**src/rtl/btn_pulse_gen.sv**
```systemverilog
// Two-channel push-button conditioner: 2-FF synchroniser, debounce FSM, one-shot with left priority.
// Define AUTO_REPEAT_EN to re-trigger every REPEAT_CYCLES while a button stays held.
module btn_pulse_gen #(
    parameter int unsigned DEBOUNCE_CYCLES = 1000000,
    parameter int unsigned REPEAT_CYCLES   = 50000000,
    parameter int unsigned CNT_W           = 26
) (
    input  logic clk,
    input  logic reset,
    input  logic btn_l_raw,
    input  logic btn_r_raw,
    output logic pulse_l,
    output logic pulse_r,
    output logic level_l,
    output logic level_r
);

    typedef enum logic [1:0] {
        StIdleLo,
        StWaitHi,
        StStableHi,
        StWaitLo
    } state_e;

    localparam logic [CNT_W-1:0] DebLast = CNT_W'(DEBOUNCE_CYCLES - 1);

    // The counter is shared in width by debounce and repeat timing, so it must cover both.
    localparam longint unsigned MaxCycles =
        (DEBOUNCE_CYCLES > REPEAT_CYCLES) ? longint'(DEBOUNCE_CYCLES) : longint'(REPEAT_CYCLES);
    if ((MaxCycles - 1) >= (64'd1 << CNT_W)) begin : g_cnt_w_check
        $error("CNT_W too narrow for DEBOUNCE_CYCLES/REPEAT_CYCLES");
    end

    // Index 0 is the left channel, index 1 the right channel.
    logic [1:0]       sync1_q;
    logic [1:0]       sync2_q;
    state_e           state_q [2];
    state_e           state_d [2];
    logic [CNT_W-1:0] cnt_q   [2];
    logic [CNT_W-1:0] cnt_d   [2];
    logic [1:0]       level_q;
    logic [1:0]       level_d;
    logic [1:0]       rise;
    logic             pulse_l_q;
    logic             pulse_r_q;

`ifdef AUTO_REPEAT_EN
    localparam logic [CNT_W-1:0] RepLast = CNT_W'(REPEAT_CYCLES - 1);
    logic [CNT_W-1:0] rep_q [2];
    logic [CNT_W-1:0] rep_d [2];
`endif

    always_comb begin
        for (int i = 0; i < 2; i++) begin
            state_d[i] = state_q[i];
            cnt_d[i]   = cnt_q[i];
            level_d[i] = level_q[i];
            rise[i]    = 1'b0;
            unique case (state_q[i])
                StIdleLo: begin
                    if (sync2_q[i]) begin
                        state_d[i] = StWaitHi;
                        cnt_d[i]   = '0;
                    end
                end
                StWaitHi: begin
                    if (!sync2_q[i]) begin
                        state_d[i] = StIdleLo;
                        cnt_d[i]   = '0;
                    end else if (cnt_q[i] == DebLast) begin
                        state_d[i] = StStableHi;
                        level_d[i] = 1'b1;
                        rise[i]    = 1'b1;
                    end else begin
                        cnt_d[i] = cnt_q[i] + 1'b1;
                    end
                end
                StStableHi: begin
                    if (!sync2_q[i]) begin
                        state_d[i] = StWaitLo;
                        cnt_d[i]   = '0;
                    end
                end
                StWaitLo: begin
                    // A bounce back high returns to the held state without a new pulse.
                    if (sync2_q[i]) begin
                        state_d[i] = StStableHi;
                    end else if (cnt_q[i] == DebLast) begin
                        state_d[i] = StIdleLo;
                        level_d[i] = 1'b0;
                    end else begin
                        cnt_d[i] = cnt_q[i] + 1'b1;
                    end
                end
                default: begin
                    state_d[i] = StIdleLo;
                end
            endcase
`ifdef AUTO_REPEAT_EN
            rep_d[i] = '0;
            if (state_q[i] == StStableHi && sync2_q[i]) begin
                if (rep_q[i] == RepLast) begin
                    rise[i] = 1'b1;
                end else begin
                    rep_d[i] = rep_q[i] + 1'b1;
                end
            end
`endif
        end
    end

    always_ff @(posedge clk or posedge reset) begin
        if (reset) begin
            sync1_q   <= '0;
            sync2_q   <= '0;
            level_q   <= '0;
            pulse_l_q <= 1'b0;
            pulse_r_q <= 1'b0;
            for (int i = 0; i < 2; i++) begin
                state_q[i] <= StIdleLo;
                cnt_q[i]   <= '0;
`ifdef AUTO_REPEAT_EN
                rep_q[i]   <= '0;
`endif
            end
        end else begin
            sync1_q   <= {btn_r_raw, btn_l_raw};
            sync2_q   <= sync1_q;
            level_q   <= level_d;
            pulse_l_q <= rise[0];
            pulse_r_q <= rise[1] & ~rise[0];
            for (int i = 0; i < 2; i++) begin
                state_q[i] <= state_d[i];
                cnt_q[i]   <= cnt_d[i];
`ifdef AUTO_REPEAT_EN
                rep_q[i]   <= rep_d[i];
`endif
            end
        end
    end

    assign pulse_l = pulse_l_q;
    assign pulse_r = pulse_r_q;
    assign level_l = level_q[0];
    assign level_r = level_q[1];

endmodule
```
**config.mk**
```make
export PLATFORM = ihp-sg13g2
export DESIGN_NAME = btn_pulse_gen
export DESIGN_NICKNAME = d
export VERILOG_FILES = /design/src/rtl/btn_pulse_gen.sv
export SDC_FILE = /design/constraint.sdc
export NUM_CORES = 1
export LEC_CHECK = 0
export BUFFER_PORTS_ARGS = -buffer_cell sg13g2_buf_2
export CAP_MARGIN = 25
export CORE_ASPECT_RATIO = 1.5
export CORE_MARGIN = 30
export CORE_UTILIZATION = 45
export DETAILED_ROUTE_END_ITERATION = 10
export GPL_TIMING_DRIVEN = 0
export PLACE_DENSITY = 0.69
export REMOVE_ABC_BUFFERS = 1
export SKIP_LAST_GASP = 1
export SLEW_MARGIN = 20
export SYNTH_ARGS = -nofsm -noshare
export SYNTH_HDL_FRONTEND = slang
export SYNTH_SLANG_ARGS = --single-unit
```
**constraint.sdc**
```tcl
create_clock -name clk -period 3.1 [get_ports clk]
set_input_delay 0.31 -clock clk [delete_from_list [all_inputs] [get_ports clk]]
set_output_delay 0.31 -clock clk [all_outputs]
set_load 0.05 [all_outputs]
```
# Word level (Yosys, flattened, before mapping)

Cells that the tools add are included.

Register bits: 64
Input port bits: 4

Equal/unequal tests: 24
Muxes and demuxes: 42
Reduce and logical (&&, ||, !) cells: 10
Bitwise logic cells: 2
Add/subtract/negate cells: 2

Operator list:

| operator                                                                | number |
|---|---|
| 26-bit 2-to-1 mux                                                       | 10 |
| 26-bit one-hot mux with 4 select lines                                  | 2 |
| 26-bit by 1-bit adder with 26-bit output, second input constant         | 2 |
| 26-bit by 20-bit equality test with 1-bit output, second input constant | 2 |
| 2-bit 2-to-1 mux                                                        | 12 |
| 2-bit inequality test, second input constant                            | 12 |
| 2-bit one-hot mux with 4 select lines                                   | 2 |
| 1-bit 2-to-1 mux                                                        | 14 |
| 3-bit inequality test, second input constant                            | 4 |
| 5-bit AND reduction                                                     | 2 |
| 2-bit equality test, second input constant                              | 4 |
| 4-bit AND reduction                                                     | 2 |
| 3-bit AND reduction                                                     | 2 |
| 2-bit by 1-bit equality test with 1-bit output, second input constant   | 2 |
| 2-bit logical NOT                                                       | 2 |
| 1-bit one-hot mux with 2 select lines                                   | 2 |
| 2-bit nonzero test                                                      | 2 |
| 1-bit bitwise AND                                                       | 1 |
| 1-bit NOT                                                               | 1 |

# Longest topological paths before layout

Gate-level depths: netlist (run 1).

Depth after elaboration: 6
Gate-level depth with buffers: 7

# Worst setup path after synthesis (run 1)

OpenSTA, ideal clock, no wires.

Path kind: register -> register
From: register cnt_q[0] in the netlist's numbering
To: register cnt_q[24] in the netlist's numbering
Data required time: 2974 ps
Library setup time: 126 ps
Arrival time: 1239 ps
Setup slack: 1735 ps
Buffers on the path: 0
Cell stages (with the launch flop): 6
Cells stage by stage: dfrbpq_1 > nand4_1 > nor4_2 > nand3_1 > or3_1 > a21oi_1

Word-level cells in the longest chain between the ends: 4
Elaborated cells between the ends (all ways): 6
Those cells by class: add/sub (1); eq/ne (1); mux (4)

Ends and longest elaborated chain:

| item                                                                                                                | RTL line | RTL |
|---|---|---|
| from (decl)                                                                                                         | 39       | `logic [CNT_W-1:0] cnt_q [2];` |
| from (signal, indexed assignment)                                                                                   | 134      | `cnt_q[i] <= cnt_d[i];` |
| 26-bit by 1-bit adder with 26-bit output / 26-bit by 20-bit equality test with 1-bit output (equally long branches) | --       |  |
| 26-bit 2-to-1 mux *                                                                                                 | 70, 88   |  |
| 26-bit 2-to-1 mux (on tied branches)                                                                                | 86, 67   |  |
| 26-bit one-hot mux with 4 select lines *                                                                            | 59       | `unique case (state_q[i])` |

Mark *: on every way between the ends. The rest lies on a longest branch, timed or not. The select of a mux whose other input is x is not followed.
A chain may end at the register's enable or synchronous reset.

# Worst setup path in the final report (run 1)

From: register cnt_q[26] in the netlist's numbering
To: register cnt_q[46] in the netlist's numbering

The elaborated chain is that of the path after synthesis.

==> impl_metrics.csv, run 1 <==
group,metric,value,unit
grt,grt_pass1_wl,18.17,mm
timing,min_period,1.740,ns
die,die_y,206.5,um
setup_path,startpoint_type,"flip-flop",
setup_path,critPathBufInv,1,
die,die-area,32550,sq um
clock_network,cts.sinks,64,
drt,wl_per_cell,25.97,um
setup_path,critPathSlowestCell,"nor4_2",
yosys,synth-seq-area-share,48.72,%
clock_network,cts_setup_buffers,0,
power_and_ir_drop,intPower,1.912,mW
clock_network,clkTransAtPathRegs,0.03,ns
drt,route.detailed.drc,0,
outcome,violations,"max-fanout violations",
drt,ant_nets,0,
setup_path,cp_data_arrival_time,1.90,ns
yosys,synth.top_cell.area_share,48.72,%
layout,layout.nets,444,
setup_path,reg2regPathDepth,6,
layout,drive_gt1_share,6.164,%
timing,rsz0062_at_grt,"no",
power_and_ir_drop,p_seq_share,50.4,%
yosys,ys_ff_latch,64,
grt,antenna_found_initial,0,
power_and_ir_drop,ir_drop,8371,uV
setup_path,cp.depth,6,
timing,report.final.slew_viol_count,0,
die,tap_cells,0,
clock_network,hold_buffers,0,
setup_path,path_delay_family,"simple AND/OR/NAND/NOR gates",
grt,grt_start_max_net_pins,17,
power_and_ir_drop,power_density,305.7,nW/um^2
clock_network,cts_htree_levels,4,
power_and_ir_drop,swShare,14.89,%
setup_path,regToRegSetupSlack,1.36,ns
yosys,synthesis.area,6436,sq um
grt,track_usage,4.957,%
power_and_ir_drop,power_frac_comb,2.6,%
timing,tightest_slew,0.4405,ns
grt,grt_overflow,0,
yosys,synthCells,400,
timing,max_freq,0.5748,GHz
setup_path,critPathKind,"flip-flop to flip-flop",
yosys,ys_dominant_reg_cell,"dfrbpq_1",
yosys,synth.most_common_cell,"dfrbpq_1",
clock_network,post_cts_resized,0,
grt,grt_pass1_vias,2873,
die,die_w,157.6,um
clock_network,root_buffer,"buf_8",
drt,viasPerCell,7.096,
setup_path,end_kind,"flip-flop",
die,core,13930,sq um
setup_path,slowest_delay,0.41,ns
yosys,yosys-top-cells-count,"64 x dfrbpq_1, 36 x o21ai_1, 34 x nand2_1",
yosys,synth_area_per_cell,16.09,sq um
yosys,synth_area_leader_cell,"dfrbpq_1",
placed_design,hpwlAfterDp,8.342,mm
clock_network,cts_inserted_buffers,17,
timing,drv_fanout,1,
timing,setup_viol,0,
layout,area_growth,14.21,%
drt,wirelength,11.38,mm
placed_design,post-place-ws,1.374,ns
clock_network,cts_tree,"built",
setup_path,critPathCapture,"cnt_q[46]",
setup_path,rr_startpoint,"cnt_q[26]",
die,start_util,46.21,%
drt,dr.first_iter.drc_count,199,
setup_path,worstReg2RegEnd,"cnt_q[46]",
clock_network,clock_latency,0.29,ns
yosys,yosys_warnings,1,
placed_design,port_buffers,7,
clock_network,clockBufferDepth,2,
timing,setup_tns,0,ns
timing,final.setup.worst_slack,1.360,ns
setup_path,crit_chain,"nand4_1 > nor4_2 > nand2_1 > buf_1 > or4_1 > o21ai_1",
power_and_ir_drop,power.switching,0.3346,mW
yosys,ys_types,27,
timing,hold_viol,0,
setup_path,path_max_fanout,8,
timing,maxSlewHeadroom,82.43,%
timing,finalClockSkew,0.007055,ns
power_and_ir_drop,leakage,455.5,nW
hold_path,hp-start,"btn_l_raw",
hold_path,hp-class,"input port to flip-flop",
job,max-cap-violations,0,
die,core.rowCount,38,
drt,via_count,3108,
setup_path,cp.required,3.26,ns
layout,antenna_cells,0,
die,io_pins,8,
outcome,outcome,"finished, violations left",
yosys,yosys-top-cells-area,"dfrbpq_1 49%, o21ai_1 5.1%, nand3_1 4.2%, nand4_1 3.9%, nand2_1 3.8%",
power_and_ir_drop,p_clk_share,47.0,%
timing,period_share,56.12,%
setup_path,cp-startpoint,"cnt_q[26]",
placed_design,gp_congestion,0.4684,
drt,drt-pass1-iter-count,4,
[how the worst min path moves through the flow]
| stage | end | slack, ns | depth (start not counted) |
|---|---|---|---|
| 2_1_floorplan | sync2_q[0] | 0.18 | 0 |
| 3_3_place_gp | sync2_q[1] | 0.18 | 0 |
| 3_5_place_dp | sync2_q[1] | 0.19 | 0 |
| 4_1_cts | sync1_q[1] | 0.09 | 1 |
| 5_1_grt | sync1_q[1] | 0.08 | 1 |
| 6_report | sync1_q[0] | 0.11 | 1 |
[metrics by stage]
stage / hold slack, ns / power [mW] / area, sq um / std cells / utilization [%]
finish: 0.1056 / 2.247 / 7350 / 438 / 52.77
global route: 0.08142 / 2.301 / 7350 / 438 / 52.77
CTS: 0.09198 / 2.263 / 7350 / 438 / 52.77
detailed placement: 0.1868 / 1.199 / 6601 / 421 / 47.39
global placement: 0.1839 / 1.192 / 6361 / 388 / 45.67
floorplan: 0.1836 / 1.176 / 6298 / 381 / -
[flip-flops by register name, indices dropped and copies added, names as in the netlist]
register  flops
sync1_q       2
sync2_q       2
cnt_q        52
pulse_r       1
state_q       4
level_q       2
pulse_l       1
[power by group through the flow]
stage / clock network [mW] / registers (mW) / logic (mW)
floorplan: 0 / 1.14 / 0.0324
global placement: 0 / 1.15 / 0.0445
detailed placement: 0 / 1.14 / 0.0575
CTS: 1.07 / 1.13 / 0.0577
global route: 1.10 / 1.13 / 0.0640
finish: 1.06 / 1.13 / 0.0575
[cells by family (layout without fill, tap and decap cells)]
group	Yosys count	in the layout	share of synthesized area (%)
and+or+nand+nor	205	205	30.48
AOI/OAI and AO/OA	75	75	11.73
xor gates and xnor gates	20	20	4.511
muxes	5	5	1.410
DFF	64	64	48.72
buffers and inverters	31	69	3.158
[cell type report]
type | count | area (sq um)
inverters | 12 | 65.32
fillers | 765 | 6577
flip-flops and latches | 64 | 3135
multi-input cells | 305 | 3097
clock buffers | 17 | 749.3
repair buffers | 40 | 303.0
[routing by layer]
layer | up-vias | part of all wire, % | wire [um] | global-route usage [%]
Metal1 | 1580 | - | - | -
Metal2 | 1456 | 59 | 6724 | 14.01
Metal3 | 72 | 38 | 4272 | 6.495
Metal4 | 0 | 3.3 | 379 | 0.1391
Metal5 | - | 0 | 0 | 0
[cell usage in the layout (no fill, tap or decap), types with 2 or more instances in the layout]
master	count
nor4_1	6
or2_1	2
o21ai_1	36
and4_1	8
xnor2_1	4
xor2_1	16
mux2_1	5
nor2_1	32
a22oi_1	2
nand3b_1	4
and2_1	16
and3_1	5
dfrbpq_1	64
nor3_1	13
nor4_2	3
nand2b_1	14
buf_1	33
inv_1	12
a21oi_1	22
nor2b_1	4
nand3_1	30
buf_16	16
buf_2	7
nand2_1	34
or4_1	8
or3_1	3
nand4_1	23
a221oi_1	9
a21o_1	6
No activity file was read; power rests on OpenSTA's default activity.
==> run 2, diff against run 1 <==
- ABC_AREA: default -> 1
- PLACE_DENSITY: 0.69 -> 0.7
- clock period: 3.1 -> 1.7 ns (I/O delays scaled with it)
==> run 2 against run 1 <==
The flow finishes with violations (max-fanout violations, negative setup slack). Global-route usage shrank 0.27 points. Die area shrank 6.1%. Sequential share of layout area up 3.2 points.
==> impl_metrics.csv, run 2 <==
group,metric,value,unit
yosys,synth_area_leader_cell,"dfrbpq_1",
yosys,synthesis.area,5846,sq um
layout,largest_reg_flops,52,
layout,area_growth,17.47,%
timing,setup_tns,-0.1259,ns
yosys,ys_types,26,
timing,period_share,102.8,%
setup_path,critPathKind,"flip-flop to flip-flop",
layout,fillCellCount,696,
clock_network,cts.sinks,64,
outcome,violations,"max-fanout violations, negative setup slack",
setup_path,critPathCapture,"cnt_q[49]",
setup_path,regToRegSetupSlack,-0.05,ns
setup_path,cp_data_arrival_time,1.96,ns
power_and_ir_drop,ir_drop,4238,uV
placed_design,gp_congestion,0.4728,
placed_design,placed_area,6011,sq um
hold_path,hp-start,"sync1_q[1]",
layout,regMostFlops,"cnt_q",
setup_path,startpoint_type,"flip-flop",
timing,setup_viol,4,
layout,final_cell_mix,"63 x nand2_1, 62 x buf_1, 58 x inv_1, 57 x dfrbpq_1, 38 x nor2_1",
clock_network,cts_inserted_buffers,17,
drt,wirelength,9.905,mm
outcome,outcome,"finished, violations left",
setup_path,crit_chain,"inv_1 > nor3_2 > nand4_1 > buf_1 > nor3_2 > nand3_1 > nor3_2 > nand3_1 > nor2_2 > nand2_2 > nor2_2 > nand2b_2 > nand2_2 > nand2_2 > nand2_1",
drt,ant_nets,0,
yosys,synth.top_cell.area_share,53.64,%
layout,reg.largest.list,"cnt_q x52, state_q x4",
yosys,yosys_warnings,1,
setup_path,reg2regPathDepth,15,
grt,grt_start_max_net_pins,17,
die,die_w,153.1,um
placed_design,post-place-cells,412,
setup_path,rr_startpoint,"cnt_q[28]",
drt,dr.first_iter.drc_count,164,
setup_path,worstReg2RegEnd,"cnt_q[49]",
grt,grt_pass1_wl,16.55,mm
grt,grt_overflow,0,
die,core.rowCount,36,
timing,min_period,1.748,ns
layout,layout_commonest_cell,"nand2_1",
drt,wl_per_cell,20.77,um
setup_path,path_max_fanout,3,
die,start_util,46.37,%
die,core,12610,sq um
power_and_ir_drop,power_density,491.2,nW/um^2
layout,final_area,6868,sq um
layout,layout.nets,483,
grt,track_usage,4.689,%
yosys,synthCells,391,
clock_network,root_buffer,"buf_4",
die,io_pins,8,
clock_network,clock_latency,0.33,ns
drt,route.detailed.drc,0,
job,max-cap-violations,0,
timing,drv_fanout,1,
timing,max_freq,0.5722,GHz
hold_path,hp-class,"flip-flop to flip-flop",
clock_network,clkTransAtPathRegs,0.03,ns
setup_path,cp.required,1.92,ns
timing,final.setup.worst_slack,-0.04754,ns
yosys,synth_area_per_cell,14.95,sq um
yosys,synth-seq-area-share,53.64,%
drt,viasPerCell,6.027,
placed_design,port_buffers,7,
clock_network,cts_htree_levels,4,
die,die_y,199.6,um
yosys,yosys-top-cells-area,"dfrbpq_1 54%, nand2_1 8.8%, inv_1 5.5%, nor2_1 4.8%, nand3_1 4.7%",
grt,grt_pass1_vias,2777,
power_and_ir_drop,leakage,393.4,nW
layout,antenna_cells,0,
timing,finalClockSkew,0.004638,ns
timing,report.final.slew_viol_count,0,
grt,antenna_found_initial,0,
setup_path,critPathSlowestCell,"dfrbpq_2",
drt,drt-pass1-iter-count,4,
drt,via_count,2875,
setup_path,cp-startpoint,"cnt_q[28]",
timing,tightest_slew,0.3295,ns
yosys,ys_ff_latch,64,
timing,hold_viol,0,
setup_path,slowest_delay,0.19,ns
layout,stdcell_count,477,
die,die-area,30550,sq um
timing,maxSlewHeadroom,86.86,%
clock_network,cts_tree,"built",
yosys,synth.most_common_cell,"nand2_1",
setup_path,end_kind,"flip-flop",
timing,rsz0062_at_grt,"yes",
clock_network,clockBufferDepth,2,
placed_design,hpwlAfterDp,6.944,mm
yosys,ys_dominant_reg_cell,"dfrbpq_1",
die,tap_cells,0,
yosys,yosys-top-cells-count,"71 x nand2_1, 64 x dfrbpq_1, 59 x inv_1",
layout,drive_gt1_share,14.05,%
[run 2: critical path, delay by kind of cell (launching register included)]
kind / cells / cell delay, ns
AND/OR/NAND/NOR: 13 / 1.28
flip-flops: 1 / 0.19
buffers and inverters: 2 / 0.16
[run 2: power by group]
group / internal (mW) / switching [mW] / total [mW]
logic: 0.0577 / 0.0953 / 0.153
clock network: 0.708 / 0.399 / 1.11
registers: 2.10 / 0.0174 / 2.11
total: 2.86 / 0.512 / 3.37
[run 2: final cells by class]
class	instances	area, sq um	share of cell area [%]
Clock buffer	17	391.9	5.707
Inverter	60	333.9	4.861
Multi-Input combinational cell	262	2415	35.17
Sequential cell	64	3148	45.84
Timing Repair Buffer	74	578.8	8.428
[run 2: timing repair]
action	CTS	global route
setup buffers	34	23
resized for setup	10	17
hold buffers	2	0
setup endpoints to repair	23	24
pin swaps	14	19
hold endpoints to repair	2	0
[run 2: kinds of logic after synthesis]
| kind of cell | synth area share [%] |
|---|---|
| AND/OR/NAND/NOR | 29.27 |
| buffers and inverters | 6.239 |
| flip-flops | 53.64 |
| AO/OA/AOI/OAI | 8.622 |
| XOR/XNOR | 2.235 |
[run 2: worst min-delay path by stage]
stage | to | cells after the start | slack (ns)
global route | sync2_q[1] | 0 | 0.20
global placement | sync2_q[1] | 0 | 0.19
detailed placement | sync2_q[0] | 0 | 0.19
CTS | sync2_q[0] | 0 | 0.19
floorplan | sync2_q[0] | 0 | 0.18
finish | sync2_q[1] | 0 | 0.19
[run 2: per-stage QoR]
| stage | util [%] | power [mW] | setup slack [ns] | hold slack, ns |
|---|---|---|---|---|
| global route | 54.48 | 3.477 | -0.1773 | 0.2008 |
| finish | 54.48 | 3.373 | -0.04754 | 0.1933 |
| detailed placement | 47.68 | 2.258 | -0.3159 | 0.1860 |
| floorplan | - | 2.219 | 0.07023 | 0.1836 |
| CTS | 53.35 | 3.387 | -0.03676 | 0.1948 |
| global placement | 46.59 | 2.248 | -0.3021 | 0.1855 |
[run 2: metal layers]
metal | routed length (um) | track usage [%] | vias up
Metal5 | 10 | 0 | -
Metal4 | 308 | 0.04501 | 4
Metal3 | 3626 | 5.987 | 70
Metal2 | 5959 | 13.71 | 1291
Metal1 | - | - | 1510
==> run 3, diff against run 2 <==
- GPL_TIMING_DRIVEN: 0 -> default
- MAX_ROUTING_LAYER: default -> Metal4
==> run 3 against run 2 <==
The run ends with max-fanout violations unresolved. Critical path depth decreased by 1. Sequential cell count unchanged. Die area stayed put. Count of clock-buffer cells in the layout is the same. Global-route usage is 1.5 points higher. Maximum frequency up 6.0%. Setup slack improved by 0.099 ns. Critical path type unchanged. Largest power group unchanged. Highest routed layer is now Metal4.
==> impl_metrics.csv, run 3 (same netlist as run 2, synthesis figures left out) <==
group,metric,value,unit
clock_network,cts.sinks,64,
grt,grt_pass1_wl,15.58,mm
clock_network,clock_latency,0.34,ns
drt,wl_metal3,3.436,mm
setup_path,reg2regPathDepth,14,
die,core.rowCount,36,
outcome,violations,"max-fanout violations",
timing,hold_viol,0,
setup_path,end_kind,"flip-flop",
setup_path,worstReg2RegEnd,"cnt_q[49]",
setup_path,cp.required,1.92,ns
power_and_ir_drop,finalPower,3.380,mW
power_and_ir_drop,power_density,500.3,nW/um^2
grt,grt_start_max_net_pins,17,
grt,antenna_found_initial,0,
setup_path,cp-startpoint,"cnt_q[26]",
drt,drt-metal2-wl,5.871,mm
placed_design,gp_congestion,0.5808,
placed_design,port_buffers,7,
drt,dr.first_iter.drc_count,114,
layout,stdcell_count,465,
placed_design,post-place-ws,-0.01937,ns
clock_network,root_buffer,"buf_4",
drt,viasPerCell,5.968,
job,max-cap-violations,0,
layout,layout_commonest_cell,"nand2_1",
timing,setup_viol,0,
layout,largest_reg_flops,52,
die,tap_cells,0,
setup_path,critPathKind,"flip-flop to flip-flop",
timing,finalClockSkew,0.005739,ns
setup_path,startpoint_type,"flip-flop",
placed_design,post-place-cells,432,
clock_network,clockBufferDepth,2,
drt,via_count,2775,
timing,period_share,96.97,%
grt,track_usage,6.181,%
timing,tightest_slew,0.3850,ns
die,io_pins,8,
drt,route.detailed.drc,0,
layout,final_cell_mix,"65 x nand2_1, 59 x inv_1, 58 x dfrbpq_1, 51 x buf_1, 36 x nor2_1",
clock_network,cts_htree_levels,4,
clock_network,cts_inserted_buffers,17,
outcome,outcome,"finished, violations left",
layout,regMostFlops,"cnt_q",
hold_path,hp-class,"input port to async pin",
drt,drt-pass1-iter-count,4,
die,die-area,30550,sq um
drt,wl_per_cell,20.43,um
die,die_y,199.6,um
grt,grt_overflow,0,
drt,routed.top_layer,"Metal4",
die,core,12610,sq um
timing,max_freq,0.6066,GHz
timing,drv_fanout,1,
die,die_w,153.1,um
grt,grt_pass1_vias,2671,
setup_path,critPathCapture,"cnt_q[49]",
drt,wl_metal4,191,um
setup_path,path_max_fanout,4,
placed_design,hpwlAfterDp,6.966,mm
layout,fillCellCount,725,
timing,rsz0062_at_grt,"yes",
setup_path,cp_data_arrival_time,1.87,ns
layout,area_growth,15.58,%
timing,min_period,1.648,ns
layout,final_core_util,53.60,%
timing,report.final.slew_viol_count,0,
power_and_ir_drop,leakage,393.1,nW
placed_design,placed_area,6158,sq um
layout,reg.largest.list,"cnt_q x52, state_q x4",
setup_path,rr_startpoint,"cnt_q[26]",
clock_network,cts_tree,"built",
clock_network,clkTransAtPathRegs,0.03,ns
drt,wirelength,9.499,mm
setup_path,regToRegSetupSlack,0.05,ns
power_and_ir_drop,ir_drop,4445,uV
drt,ant_nets,0,
timing,maxSlewHeadroom,84.64,%
layout,antenna_cells,0,
layout,layout.nets,471,
die,start_util,46.37,%
layout,final_area,6757,sq um
timing,final.setup.worst_slack,0.05153,ns
layout,drive_gt1_share,13.33,%
[run 3: cell types whose count changed in the layout (fill, tap and decap cells not counted), moves of 2 or more]
| cell | change |
|---|---|
| buf_1 | -11 |
| a21oi_1 | +2 |
| a21oi_2 | -2 |
| nand2_1 | +2 |
| nand2_2 | -2 |
| nor2_1 | -2 |
| nor2_2 | +2 |
[run 3: final cells by class]
type	count	area [sq um]	share of cell area (%)
flip-flops and latches	64	3146	46.56
multi-input cells	262	2406	35.61
inverters	60	328.4	4.860
clock buffers	17	391.9	5.800
repair buffers	62	484.4	7.170
[run 3: layer usage]
| metal | vias to the layer above | GRT usage [%] |
|---|---|---|
| Metal5 | - | - |
| Metal4 | 0 | 0.03001 |
| Metal3 | 55 | 6.010 |
| Metal2 | 1227 | 12.56 |
| Metal1 | 1493 | - |
[run 3: critical path, cell delays in order (launching register included)]
cell and delay, ns:
dfrbpq_2 0.19, nand2_2 0.06, nor3_2 0.09, nand4_1 0.16, nor3_2 0.11, nand3_1 0.14, nor3_2 0.14, nand3_1 0.15
nor2_2 0.10, nand2_2 0.10, nor2_2 0.11, nand2b_2 0.08, nand2_2 0.04, nand2_2 0.05, nand2_2 0.03
[run 3: how the worst min path moves through the flow]
stage / start / endpoint / slack [ns]
global route: reset / sync2_q[1] / 0.1
CTS: reset / sync2_q[1] / 0.1
finish: reset / sync2_q[1] / 0.11
detailed placement: sync1_q[1] / sync2_q[1] / 0.19
global placement: sync1_q[0] / sync2_q[0] / 0.19
floorplan: sync1_q[0] / sync2_q[0] / 0.18
[run 3: per-stage QoR]
step / hold slack [ns] / setup TNS [ns]
after floorplan: 0.1836 / 0
after global placement: 0.1858 / 0
after detailed placement: 0.1866 / -0.02670
after CTS: 0.09818 / 0
after global routing: 0.09505 / -0.7488
final: 0.1080 / 0
[run 3: what timing repair did]
item | 4_1_cts | 5_1_grt
hold buffers | 2 | 0
endpoints found under the hold margin | 2 | 0
pin swaps | 2 | 10
resized for setup | 0 | 21
setup buffers | 3 | 11
setup endpoints to repair | 4 | 22
[run 3: report_power, final]
| part | internal, mW | switching, mW |
|---|---|---|
| registers | 2.09 | 0.0143 |
| logic | 0.0594 | 0.0985 |
| clock network | 0.708 | 0.405 |
| total | 2.86 | 0.518 |
